### src/rtl/alu_pkg.sv
// Shared definitions for the ALU issue stage: opcodes, FSM states and flag bit positions.
package alu_pkg;

    localparam logic [3:0] OP_0000 = 4'b0000;
    localparam logic [3:0] OP_0001 = 4'b0001;
    localparam logic [3:0] OP_0010 = 4'b0010;
    localparam logic [3:0] OP_0011 = 4'b0011;
    localparam logic [3:0] OP_0100 = 4'b0100;
    localparam logic [3:0] OP_0101 = 4'b0101;
    localparam logic [3:0] OP_0110 = 4'b0110;
    localparam logic [3:0] OP_0111 = 4'b0111;
    localparam logic [3:0] OP_1000 = 4'b1000;
    localparam logic [3:0] OP_1001 = 4'b1001;
    localparam logic [3:0] OP_MAX  = OP_1001;

    localparam int FLAG_CARRY = 3;
    localparam int FLAG_S     = 2;
    localparam int FLAG_Z     = 1;
    localparam int FLAG_P     = 0;

    typedef enum logic [1:0] {
        IDLE = 2'd0,
        EXEC = 2'd1,
        WB   = 2'd2
    } state_t;

    // Unary opcodes ignore B, so the issue stage presents B = 0 for them.
    function automatic logic is_unary(input logic [3:0] op);
        return (op == OP_0110) || (op == OP_1000) || (op == OP_1001);
    endfunction

    function automatic logic is_illegal(input logic [3:0] op);
        return op > OP_MAX;
    endfunction

endpackage

### src/rtl/alu_regfile.sv
// NREG x W register file: two combinational read ports, a debug peek port and one
// synchronous write port, cleared by asynchronous reset.
module alu_regfile
    import alu_pkg::*;
#(
    parameter int  NREG = 4,
    parameter int  W    = 8,
    localparam int AW   = $clog2(NREG)
) (
    input  logic          clk,
    input  logic          rst_n,
    input  logic          i_we,
    input  logic [AW-1:0] i_waddr,
    input  logic [W-1:0]  i_wdata,
    input  logic [AW-1:0] i_raddr1,
    input  logic [AW-1:0] i_raddr2,
    input  logic [AW-1:0] i_dbg_addr,
    output logic [W-1:0]  o_rdata1,
    output logic [W-1:0]  o_rdata2,
    output logic [W-1:0]  o_dbg_data
);

    logic [W-1:0] r_mem [NREG];

    always_ff @(posedge clk or negedge rst_n) begin
        if (!rst_n) begin
            for (int i = 0; i < NREG; i++) begin
                r_mem[i] <= '0;
            end
        end else if (i_we) begin
            r_mem[i_waddr] <= i_wdata;
        end
    end

    assign o_rdata1   = r_mem[i_raddr1];
    assign o_rdata2   = r_mem[i_raddr2];
    assign o_dbg_data = r_mem[i_dbg_addr];

endmodule

### src/rtl/alu_issue_unit.sv
// Serial issue stage for an external combinational ALU: latches one instruction,
// drives the ALU for one EXEC cycle, writes back and presents the result.
module alu_issue_unit
    import alu_pkg::*;
#(
    parameter int  NREG = 4,
    parameter int  W    = 8,
    localparam int AW   = $clog2(NREG)
) (
    input  logic          clk,
    input  logic          rst_n,
    // Both ports: a transfer happens on a rising edge where valid && ready;
    // valid and its payload must not change until that transfer.
    input  logic          in_valid,
    output logic          in_ready,
    input  logic          in_ld,
    input  logic [3:0]    in_op,
    input  logic [AW-1:0] in_rd,
    input  logic [AW-1:0] in_rs1,
    input  logic [AW-1:0] in_rs2,
    input  logic          in_use_imm,
    input  logic [W-1:0]  in_imm,
    output logic [W-1:0]  alu_a,
    output logic [W-1:0]  alu_b,
    output logic [3:0]    alu_opcode,
    input  logic [W-1:0]  alu_result,
    input  logic          alu_carry,
    input  logic          alu_s,
    input  logic          alu_z,
    input  logic          alu_p,
    output logic          out_valid,
    input  logic          out_ready,
    output logic [W-1:0]  out_result,
    output logic [3:0]    out_flags,
    output logic          out_err,
    input  logic [AW-1:0] dbg_addr,
    output logic [W-1:0]  dbg_data,
    output logic [1:0]    dbg_state
);

    state_t        r_state;
    logic [AW-1:0] r_rd;
    logic [W-1:0]  r_alu_a;
    logic [W-1:0]  r_alu_b;
    logic [3:0]    r_alu_op;
    logic [W-1:0]  r_out_result;
    logic [3:0]    r_out_flags;
    logic          r_out_err;

    logic          w_accept;
    logic          w_we;
    logic [AW-1:0] w_waddr;
    logic [W-1:0]  w_wdata;
    logic [W-1:0]  w_rs1_data;
    logic [W-1:0]  w_rs2_data;

    assign w_accept = in_valid && (r_state == IDLE);

    // Loads write at the accept edge; ALU results write at the end of EXEC.
    always_comb begin
        w_we    = 1'b0;
        w_waddr = r_rd;
        w_wdata = alu_result;
        if (w_accept && in_ld) begin
            w_we    = 1'b1;
            w_waddr = in_rd;
            w_wdata = in_imm;
        end else if (r_state == EXEC) begin
            w_we = 1'b1;
        end
    end

    alu_regfile #(
        .NREG (NREG),
        .W    (W)
    ) u_regfile (
        .clk        (clk),
        .rst_n      (rst_n),
        .i_we       (w_we),
        .i_waddr    (w_waddr),
        .i_wdata    (w_wdata),
        .i_raddr1   (in_rs1),
        .i_raddr2   (in_rs2),
        .i_dbg_addr (dbg_addr),
        .o_rdata1   (w_rs1_data),
        .o_rdata2   (w_rs2_data),
        .o_dbg_data (dbg_data)
    );

    always_ff @(posedge clk or negedge rst_n) begin
        if (!rst_n) begin
            r_state      <= IDLE;
            r_rd         <= '0;
            r_alu_a      <= '0;
            r_alu_b      <= '0;
            r_alu_op     <= '0;
            r_out_result <= '0;
            r_out_flags  <= '0;
            r_out_err    <= 1'b0;
        end else begin
            case (r_state)
                IDLE: begin
                    if (w_accept) begin
                        if (in_ld) begin
                            r_out_result <= in_imm;
                            r_out_err    <= 1'b0;
                            r_state      <= WB;
                        end else if (is_illegal(in_op)) begin
                            r_out_err <= 1'b1;
                            r_state   <= WB;
                        end else begin
                            r_rd     <= in_rd;
                            r_alu_a  <= w_rs1_data;
                            r_alu_b  <= is_unary(in_op) ? '0 :
                                        (in_use_imm ? in_imm : w_rs2_data);
                            r_alu_op <= in_op;
                            r_state  <= EXEC;
                        end
                    end
                end
                EXEC: begin
                    r_out_result             <= alu_result;
                    r_out_flags[FLAG_CARRY]  <= alu_carry;
                    r_out_flags[FLAG_S]      <= alu_s;
                    r_out_flags[FLAG_Z]      <= alu_z;
                    r_out_flags[FLAG_P]      <= alu_p;
                    r_out_err                <= 1'b0;
                    r_state                  <= WB;
                end
                WB: begin
                    if (out_ready) begin
                        r_state <= IDLE;
                    end
                end
                default: r_state <= IDLE;
            endcase
        end
    end

    assign in_ready   = (r_state == IDLE);
    assign out_valid  = (r_state == WB);
    assign alu_a      = r_alu_a;
    assign alu_b      = r_alu_b;
    assign alu_opcode = r_alu_op;
    assign out_result = r_out_result;
    assign out_flags  = r_out_flags;
    assign out_err    = r_out_err;
    assign dbg_state  = r_state;

endmodule
### config.mk
export PLATFORM = ihp-sg13g2
export DESIGN_NAME = alu_issue_unit
export DESIGN_NICKNAME = d
export VERILOG_FILES = /design/src/rtl/alu_pkg.sv /design/src/rtl/alu_regfile.sv /design/src/rtl/alu_issue_unit.sv
export SDC_FILE = /design/constraint.sdc
export NUM_CORES = 1
export LEC_CHECK = 0
export BUFFER_PORTS_ARGS = -buffer_cell sg13g2_buf_2
export CORE_ASPECT_RATIO = 0.6
export CORE_MARGIN = 24
export CORE_UTILIZATION = 40
export CTS_CLUSTER_SIZE = 8
export DETAILED_ROUTE_END_ITERATION = 12
export PLACE_DENSITY = 0.75
export SKIP_LAST_GASP = 1
export SLEW_MARGIN = 15
export SYNTH_ARGS = -nofsm -noshare
export SYNTH_HDL_FRONTEND = slang
export SYNTH_SLANG_ARGS = --single-unit
### constraint.sdc
create_clock -name clk -period 1.1 [get_ports clk]
set_input_delay 0.11 -clock clk [delete_from_list [all_inputs] [get_ports clk]]
set_output_delay 0.11 -clock clk [all_outputs]
set_load 0.005 [all_outputs]
Word level (Yosys, flattened, before mapping)
Cells that the tools add are included.

$add $sub $neg: 0. Multipliers: 0. Div/mod/pow operators: 0. Magnitude comparators: 6. Equal/unequal tests: 9. Shifts and indexed selects: 0. Muxes and demuxes: 30. Bitwise gates (word level): 6. Reductions and logical operators: 11.

Operator list (number): 2-to-1 mux 8 bit (12); binary-select mux 8 bit (select 2 bit) (3); bitwise mux 32 bit (1); demux 8 bit (select 2 bit) (1); one-hot mux 8 bit (2 select lines) (1); greater-or-equal comparator 3 bit, second input constant (4); inverter 2 -> 3 bit (4); 2-to-1 mux 2 bit (5); == test 4 bit, second input constant (2); != test 2 x 1 -> 1 bit, second input constant (3); one-hot mux 2 bit (3 select lines) (1); AND reduction 3 bit (2); 2-to-1 mux 1 bit (5); == test 4 x 3 -> 1 bit, second input constant (1); > comparator 4 bit, second input constant (1); AND reduction 4 bit (1); logical AND 1 bit (3); < comparator 3 x 1 -> 1 bit, second input constant (1); != test 3 x 1 -> 1 bit, second input constant (1); == test 2 x 1 -> 1 bit, second input constant (1); == test 2 bit, second input constant (1); logical NOT 2 bit (1); logical OR 1 bit (2); inverter 1 bit (2); 3 further kinds (3).

Register bits: 69. Latch bits: 0. Bits in writable memories: 0. ROM bits: 0. Output and inout bits: 45. Word-level logic and storage cells: 74. Memories: 0.

Longest topological paths before layout
Gate-level depths: netlist of run 1.

Depth after elaboration: 10. Mapped depth: 7. Mapped depth without buffers: 4.

Hierarchy
From an unflattened synthesis of run 1, not the netlist that was laid out.

Cells, all modules: 245. Area, all modules: 6415.7 um2.

Modules (own cells, without submodules): alu_issue_unit (instances 1, cells each 143, area an instance 3218.7 um2, seq. area each 1812.6 um2); alu_regfile (instances 1, cells each 102, area an instance 3197.0 um2, seq. area each 1567.6 um2).

Least setup slack after synthesis of run 1
Ideal clock, no wire load.

Path type: register -> register. From: register r_state[1] (netlist: dbg_state[1]). To: register u_regfile.r_mem[0] in the netlist's numbering. Data arrival time: 0.956 ns. Required time: 0.962 ns. Slack: 0.006 ns. Stages on the path, launching flop included: 8. Path buffers: 3. Cell sequence: dfrbpq_1 -> buf_8 -> nor2_1 -> and4_1 -> buf_8 -> a22oi_1 -> buf_4 -> a221oi_1.

Longest elaborated chain between the ends: 10.

Ends and longest elaborated chain: start: declaration (RTL line alu_issue_unit.sv:41) `state_t r_state;`; start signal: assignment (RTL line alu_issue_unit.sv:92) `r_state <= IDLE;`; start signal: assignment (RTL line alu_issue_unit.sv:107) `r_state <= WB;`; start signal: assignment (RTL line alu_issue_unit.sv:110) `r_state <= WB;`; logical NOT 2 bit (*); net in_ready (RTL line alu_issue_unit.sv:15) `output logic in_ready,`; logical AND 1 bit (*) (RTL line alu_issue_unit.sv:57) `assign w_accept = in_valid && (r_state == IDLE);`; logical AND 1 bit (*) (RTL line alu_issue_unit.sv:64) `if (w_accept && in_ld) begin`; 2-to-1 mux 2 bit (RTL line alu_issue_unit.sv:64); inverter 2 -> 3 bit (implied by the code) (RTL line alu_regfile.sv:31) `r_mem[i_waddr] <= i_wdata;`; greater-or-equal comparator 3 bit (implied by the code) / < comparator 3 x 1 -> 1 bit (equally long branches) (RTL line alu_regfile.sv:31); logical AND 1 bit (implied by the code) (RTL line alu_regfile.sv:31); 2-to-1 mux 8 bit (implied by the code) (RTL line alu_regfile.sv:31); demux 8 bit (select 2 bit) (RTL line alu_regfile.sv:31); bitwise mux 32 bit (RTL line alu_regfile.sv:31); end signal: indexed assignment (RTL line alu_regfile.sv:31); end: declaration (RTL line alu_regfile.sv:23) `logic [W-1:0] r_mem [NREG];`.

The timed path passes the listed nets; every way through them passes the cells marked *. A chain may end at the register's enable or synchronous reset.

Worst setup path in the final report of run 1
From: register r_state[1] (netlist: dbg_state[1]). To: register u_regfile.r_mem[31] in the netlist's numbering.

Longest elaborated chain between the ends: 10.

Ends and longest elaborated chain (RTL line): logical NOT 2 bit (alu_issue_unit.sv:57); logical AND 1 bit (alu_issue_unit.sv:57); logical AND 1 bit (alu_issue_unit.sv:64); 2-to-1 mux 2 bit (alu_issue_unit.sv:64); inverter 2 -> 3 bit (implied by the code) (alu_regfile.sv:31); greater-or-equal comparator 3 bit (implied by the code) / < comparator 3 x 1 -> 1 bit (equally long branches) (alu_regfile.sv:31); logical AND 1 bit (implied by the code) (alu_regfile.sv:31); 2-to-1 mux 8 bit (implied by the code) (alu_regfile.sv:31); demux 8 bit (select 2 bit) (alu_regfile.sv:31); bitwise mux 32 bit (alu_regfile.sv:31).

Parallel ways exist; a longest one is shown, timed or not.

==> results.toml, run 1 <==
[hold_path]
hold_path.class = "input port to flop"

[worst_setup_path]
path_class = "flop to flop"
end_kind = "flop"
rrSetupSlack_ps = -20
critical_path_required_ps = 1230
worstPathMaxFanout = 8
crit_arrival_ps = 1250
start_kind = "flop"

[grt]
gr-usage-metal4_pct = 0.0140
grt_use_total_pct = 7.55
use_metal3_pct = 13.7
grt_pass1_vias = 3576
use_metal2_pct = 16.7
antenna_found_initial = 0
grt-ovfl-total = 0
grt_pass1_wl_um = 26100
grt-busiest-layer = "Metal2"
grt_max_degree = 17

[clock_network]
insertion_delay_ps = 300
htree_levels = 4
cts_tree = "built"
root_buffer = "buf_8"
clkTransAtPathRegs_ps = 30
cts.sinks = 69
cts_buffers = 17
clockBufferDepth = 2

[final_layout]
fillers = 848
drive_gt1_share_pct = 25.4
diodes = 0
area_delta_synth_final_pct = 30.9
final_common_cell = "buf_2"
final_nets = 560
stdcell_area_um2 = 8830
seq_area_um2 = 3380
fin_util_pct = 55.8
multi_input_area_um2 = 2840
stdcell_count = 531
final_cell_mix = "97 x buf_2, 68 x dfrbpq_1, 58 x inv_1, 50 x nor2_1, 42 x buf_1"

[floorplan]
core_um2 = 15800
fp.dieW_um = 216
taps = 0
initial_core_util_pct = 42.6
die-area_um2 = 32000
die_h_um = 149
io_pins = 83
row_count = 25

[timing]
fin_crit_sh_pct = 102
post-route-min-period_ps = 1120
layout_setup_ws_ps = -17.7
clock_skew_ps = 6.83
tightest_slew_ps = 288
timing.fmax_ghz = 0.895
setup_viol = 1
setup_tns_ps = -17.7
rsz0062_at_grt = "true"
max_slew_margin_pct = 88.5
drv_fanout = 1
slew_violations = 0
final_hold_viol_count = 0

[route]
drc = 0
vias = 3407
antenna_left = 0
firstDrtPassIters = 4
wirelength_um = 17900
drtIter0Drc = 251
vias_per_cell = 6.42
wl_per_cell_um = 33.6

[power]
switching_power_mw = 2.55
pwr-share-seq_pct = 50.1
power.leakage_nw = 505
p_int_mw = 8.46
ir_drop_mv = 17.4
switching_share_pct = 23.2
p_clk_share_pct = 28.2
power_frac_comb_pct = 21.7
p_per_area_nw_per_um2 = 1250

[logic_synthesis]
netlist_area_um2 = 6740
postSynthAreaPerCell_um2 = 18.0
synth-seq-cells = 69
syn_nets = 412
ys_warn_count = 1
synthesis.instances = 374
seq_area_frac_synth_pct = 50.1
yosysUniqueCellTypes = 23

[placement]
placed_cells = 489
port_buffers = 82
placed_cell_area_um2 = 7780
place_congestion = 0.550
hpwlAfterDp_um = 14200
preCtsSetupSlack_ps = -288

[status]
status = "finished with violations"
violations = "fanout limit, setup timing"

[run]
drv_cap = 0
final cells by class:
type	instances	area share (%)
Clock buffer	17	8.49
Clock inverter	11	0.678
Inverter	47	2.90
Multi-Input combinational cell	229	32.1
Sequential cell	69	38.3
Timing Repair Buffer	158	17.5
metal layers:
metal | up-vias | routed length, µm
Metal1 | 1721 | -
Metal2 | 1565 | 8260
Metal3 | 121 | 8950
Metal4 | 0 | 647
Metal5 | - | 0
power by group through the flow:
stage / clock [mW] / combinational (mW) / sequential [mW]
finish: 3.10 / 2.39 / 5.51
global route: 3.27 / 2.65 / 5.62
CTS: 3.15 / 2.37 / 5.50
detailed placement: 0 / 2.33 / 5.52
global placement: 0 / 2.26 / 5.46
floorplan: 0 / 1.27 / 5.35
kinds of logic (layout without fill, tap and decap cells):
group | Yosys count | count (layout) | share of synthesized area [%]
and+or+nand+nor | 104 | 104 | 12.4
AOI/OAI and AO/OA | 92 | 92 | 16.0
buffers and inverters | 76 | 233 | 7.94
DFF | 69 | 69 | 50.1
muxes | 33 | 33 | 13.6
what timing repair did:
item | in CTS | in global routing
hold endpoints to repair | 5 | 0
pin swaps | 4 | 12
endpoints found under the setup margin | 39 | 53
setup buffers | 4 | 5
gates resized for setup | 4 | 18
hold buffers | 5 | 0
flip-flops by register name, indices dropped and copies added (netlist names):
name             count
alu_a                8
dbg_state            2
out_result           8
alu_b                8
out_flags            4
u_regfile.r_mem     32
out_err              1
r_rd                 2
alu_opcode           4
path summary, 6_finish.rpt:
kind / start / to / cells after the start
worst max-delay path: dbg_state[1] / u_regfile.r_mem[31] / 5
worst min-delay path: in_op[3] / alu_opcode[3] / 2
worst max register to register: dbg_state[1] / u_regfile.r_mem[31] / 5
worst min register to register: alu_b[4] / alu_b[4] / 2
max in group asynchronous: rst_n / u_regfile.r_mem[2] / 3
min in group asynchronous: rst_n / u_regfile.r_mem[1] / 1
worst max-delay path: stages, from the launching register on:
cell and delay (ps):
dfrbpq_1 190, buf_4 100, nor4_2 200, a22oi_1 140
buf_8 120, a221oi_1 200
synthesized netlist by cell type:
library cell | n | area [µm²]
dfrbpq_1 | 69 | 3380
buf_8 | 2 | 47.2
nor4_2 | 1 | 21.8
nand2b_2 | 1 | 14.5
buf_2 | 8 | 72.6
mux4_1 | 16 | 610
buf_4 | 3 | 43.5
a21oi_1 | 9 | 81.6
nor2b_1 | 3 | 27.2
a22oi_1 | 13 | 141
o21ai_1 | 30 | 272
a221oi_1 | 40 | 581
nand3_1 | 4 | 36.3
buf_1 | 16 | 116
nand4_1 | 1 | 10.9
nor2_1 | 52 | 377
mux2_1 | 17 | 308
nand2b_1 | 11 | 99.8
nand2_1 | 27 | 196
inv_1 | 47 | 256
and4_1 | 1 | 14.5
or2_1 | 2 | 18.1
nor3_2 | 1 | 16.3
stage by stage:
step                power, mW  hold slack [ps]
floorplan                6.63              207
global placement         7.72              273
detailed placement       7.85              275
CTS                      11.0             1.51
global route             11.5             4.80
finish                   11.0             23.0
No activity file was read; power rests on OpenSTA's default activity.
==> run 2, diff against run 1 <==
--- a/config.mk
+++ b/config.mk
@@ -12,6 +12,7 @@
 export CTS_CLUSTER_SIZE = 8
 export DETAILED_ROUTE_END_ITERATION = 12
 export PLACE_DENSITY = 0.75
+export REMOVE_ABC_BUFFERS = 1
 export SKIP_LAST_GASP = 1
 export SLEW_MARGIN = 15
 export SYNTH_ARGS = -nofsm -noshare
==> results.toml, run 2 (synthesis results as in run 1) <==
[clock_network]
clkTransAtPathRegs_ps = 30
clockBufferDepth = 2
cts_tree = "built"
root_buffer = "buf_8"
cts.sinks = 69
cts_buffers = 17
insertion_delay_ps = 300
htree_levels = 4

[route]
wl_per_cell_um = 34.0
drc = 0
antenna_left = 0
firstDrtPassIters = 4
vias = 3408
vias_per_cell = 6.50
drtIter0Drc = 244
wirelength_um = 17800

[timing]
tightest_slew_ps = 284
setup_viol = 0
max_slew_margin_pct = 88.7
fin_crit_sh_pct = 98.6
rsz0062_at_grt = "true"
timing.fmax_ghz = 0.922
clock_skew_ps = 3.97
final_hold_viol_count = 0
drv_fanout = 1
slew_violations = 0
post-route-min-period_ps = 1080

[power]
power.leakage_nw = 512
ir_drop_mv = 22.9
p_per_area_nw_per_um2 = 1260
total_power_mw = 11.0

[worst_setup_path]
path_class = "flop to flop"
start_kind = "flop"
rrSetupSlack_ps = 20
rr_worst_depth = 6
crit_arrival_ps = 1250
worstPathMaxFanout = 8
critical_path_required_ps = 1270
end_kind = "flop"

[placement]
hpwlAfterDp_um = 14100
placed_cells = 484
place_congestion = 0.536
port_buffers = 82
placed_cell_area_um2 = 7700

[final_layout]
diodes = 0
final_nets = 553
final_cell_mix = "89 x buf_2, 67 x dfrbpq_1, 58 x inv_1, 50 x nor2_1, 46 x buf_1"
drive_gt1_share_pct = 23.9
stdcell_count = 524
largest_reg_flops = 32
stdcell_area_um2 = 8700
final_common_cell = "buf_2"
top_register = "u_regfile.r_mem"
area_delta_synth_final_pct = 29.0

[floorplan]
taps = 0
core_um2 = 15800
io_pins = 83
fp.dieW_um = 216
initial_core_util_pct = 42.6
row_count = 25
die_h_um = 149
die-area_um2 = 32000

[hold_path]
hold_path.class = "input port to flop"
hold_depth = 2

[status]
status = "finished with violations"
violations = "fanout limit"

[grt]
grt-ovfl-total = 0
grt_max_degree = 17
grt_use_total_pct = 7.58
grt_pass1_vias = 3562
grt_pass1_wl_um = 26100
antenna_found_initial = 0

[run]
drv_cap = 0
## run 2: changes by cell type in the layout (fill, tap and decap cells not counted), sizes merged
cell         before  now
buf             170  162
dlygate4sd3       5    6
## run 2: report_power, final
| part | internal, mW | switching (mW) |
|---|---|---|
| Combinational | 1.30 | 1.04 |
| Clock | 2.20 | 0.905 |
| Sequential | 4.93 | 0.606 |
| Total | 8.44 | 2.55 |
## run 2: layer usage
layer   vias up  wire length [µm]  global-route usage [%]
Metal5        -                29                       0
Metal3      140              9180                    14.0
Metal4        2               706                  0.0419
Metal2     1565              7880                    16.4
Metal1     1701                 -                       -
## run 2: layout make-up
cell class	count	area, µm²
inverter	47	256
sequential	69	3380
clock buffer	17	749
fill	852	7130
clock inverter	11	59.9
multi-input combinational	229	2840
timing repair buffer	151	1410
## run 2: worst paths after layout
check,from,endpoint
worst max register to register,dbg_state[0],alu_b[2]
min in group asynchronous,rst_n,out_result[1]
max in group asynchronous,rst_n,u_regfile.r_mem[9]
worst min-delay path,alu_p,out_flags[0]
worst max-delay path,dbg_state[0],alu_b[2]
worst min register to register,alu_b[3],alu_b[3]
## run 2: worst max-delay path, stage by stage, from the launching register on
cell and delay, ps:
dfrbpq_2 210, nor2_2 100, buf_8 100, nand4_1 120, buf_4 130, nand2b_2 180
o21ai_1 120
## run 2: timing repair
item,CTS,global route
hold buffers,6,0
pin swaps,2,11
resized for setup,3,6
setup buffers,1,5
hold endpoints to repair,6,0
setup endpoints to repair,36,48
## run 2: stage by stage
| stage | hold slack (ps) | TNS, ps | utilization, % | setup WS [ps] |
|---|---|---|---|---|
| floorplan | 207 | -20960 | - | -756 |
| global placement | 273 | -631 | 48.6 | -51.7 |
| detailed placement | 281 | -2090 | 48.6 | -107 |
| CTS | 4.98 | 0 | 54.5 | 20.2 |
| global route | 13.9 | -561 | 55.0 | -49.0 |
| finish | 22.8 | 0 | 55.0 | 15.2 |
==> run 3, diff against run 2 <==
--- a/config.mk
+++ b/config.mk
@@ -9,8 +9,10 @@
 export CORE_ASPECT_RATIO = 0.6
 export CORE_MARGIN = 24
 export CORE_UTILIZATION = 40
+export CTS_CLUSTER_DIAMETER = 60
 export CTS_CLUSTER_SIZE = 8
 export DETAILED_ROUTE_END_ITERATION = 12
+export MAX_ROUTING_LAYER = Metal4
 export PLACE_DENSITY = 0.75
 export REMOVE_ABC_BUFFERS = 1
 export SKIP_LAST_GASP = 1
==> results.toml, run 3 (synthesis results as in run 1) <==
[status]
status = "finished with violations"
violations = "fanout limit, setup timing"

[final_layout]
final_cell_mix = "89 x buf_2, 67 x dfrbpq_1, 58 x inv_1, 51 x nor2_1, 45 x buf_1"
fillers = 855
drive_gt1_share_pct = 23.4
area_delta_synth_final_pct = 28.3
final_nets = 550
fin_util_pct = 54.6
top_register = "u_regfile.r_mem"
final_common_cell = "buf_2"
largest_reg_flops = 32
diodes = 0

[power]
p_per_area_nw_per_um2 = 1270
power.leakage_nw = 513
ir_drop_mv = 22.9

[route]
vias_per_cell = 6.51
antenna_left = 0
vias = 3393
wl_metal2_um = 8080
drtIter0Drc = 220
drc = 0
wirelength_um = 17900
dr_wl_metal4_um = 525
metal3_length_um = 9260
firstDrtPassIters = 4
wl_per_cell_um = 34.3

[floorplan]
row_count = 25
initial_core_util_pct = 42.6
die_h_um = 149
taps = 0
core_um2 = 15800
fp.dieW_um = 216
io_pins = 83
die-area_um2 = 32000

[hold_path]
hold_end = "out_flags[0]"
hold_path.class = "input port to flop"
hold_start = "alu_p"
hold_depth = 2

[clock_network]
cts_tree = "built"
cts_buffers = 17
htree_levels = 4
clkTransAtPathRegs_ps = 30
cts.sinks = 69
insertion_delay_ps = 300
root_buffer = "buf_8"
clockBufferDepth = 2

[timing]
slew_violations = 0
drv_fanout = 1
setup_viol = 7
clock_skew_ps = 4.71
final_hold_viol_count = 0
fin_crit_sh_pct = 103
post-route-min-period_ps = 1130
max_slew_margin_pct = 88.4
whs_ps = 22.0
layout_setup_ws_ps = -32.3
rsz0062_at_grt = "true"
tightest_slew_ps = 290
timing.fmax_ghz = 0.883

[placement]
preCtsSetupSlack_ps = -107
port_buffers = 82
hpwlAfterDp_um = 14100
place_congestion = 0.669

[worst_setup_path]
r2r-end = "u_regfile.r_mem[19]"
rr_worst_depth = 5
reg2reg_from = "dbg_state[0]"
critical_path_required_ps = 1240
path_class = "flop to flop"
worstPathMaxFanout = 8
end_kind = "flop"
rrSetupSlack_ps = -30
start_kind = "flop"
crit_arrival_ps = 1270

[grt]
grt_pass1_wl_um = 26200
grt_use_total_pct = 10.5
grt_max_degree = 17
grt_pass1_vias = 3583
grt-ovfl-total = 0
antenna_found_initial = 0

[run]
drv_cap = 0
-- run 3: cell types whose count changed in the layout (fill, tap and decap cells not counted), sizes merged --
cell	delta
buf	-3
-- run 3: cell type report --
cell class / count / area [µm²] / area share, %
Clock buffer: 17 / 749 / 8.66
Sequential cell: 69 / 3380 / 39.1
Multi-Input combinational cell: 229 / 2840 / 32.8
Inverter: 47 / 256 / 2.96
Timing Repair Buffer: 148 / 1370 / 15.8
Clock inverter: 11 / 59.9 / 0.692
-- run 3: critical path: stages, from the launching register on --
cell,delay (ps)
dfrbpq_2,210
nor2_2,140
and4_2,230
a22oi_1,80
buf_4,130
a221oi_1,180
-- run 3: layer usage --
metal | global-route usage (%) | part of all wire (%) | vias up
Metal5 | - | 0 | -
Metal2 | 16.4 | 45 | 1573
Metal4 | 0.0838 | 2.9 | 0
Metal1 | - | - | 1698
Metal3 | 14.0 | 52 | 122
-- run 3: worst max-delay path by stage --
| stage | from | endpoint | slack [ps] | cells past startpoint |
|---|---|---|---|---|
| 3_3_place_gp | dbg_state[1] | u_regfile.r_mem[0] | -50 | 5 |
| 3_5_place_dp | dbg_state[1] | u_regfile.r_mem[19] | -110 | 5 |
| 4_1_cts | dbg_state[0] | u_regfile.r_mem[19] | 20 | 5 |
| 5_1_grt | dbg_state[1] | u_regfile.r_mem[16] | -60 | 5 |
| 6_report | dbg_state[0] | u_regfile.r_mem[19] | -30 | 5 |
| 2_1_floorplan | dbg_state[1] | alu_b[0] | -760 | 4 |
-- run 3: power by group --
part	internal, mW	switching [mW]
sequential	4.93	0.601
clock	2.20	0.912
combinational	1.28	1.04
-- run 3: per-stage QoR --
stage / TNS [ps] / power [mW] / cell area [µm²] / cells
3_3_place_gp: -631 / 7.72 / 7700 / 484
6_report: -47.7 / 11.0 / 8650 / 521
2_1_floorplan: -20960 / 6.54 / 6460 / 345
5_1_grt: -511 / 11.5 / 8650 / 521
4_1_cts: 0 / 11.0 / 8620 / 519
3_5_place_dp: -2090 / 7.83 / 7700 / 484
-- run 3: timing repair --
action,CTS,global route
resized for setup,3,3
setup buffers,1,2
pin swaps,2,14
hold endpoints to repair,6,0
hold buffers,6,0
endpoints found under the setup margin,36,45
gates cloned,0,0
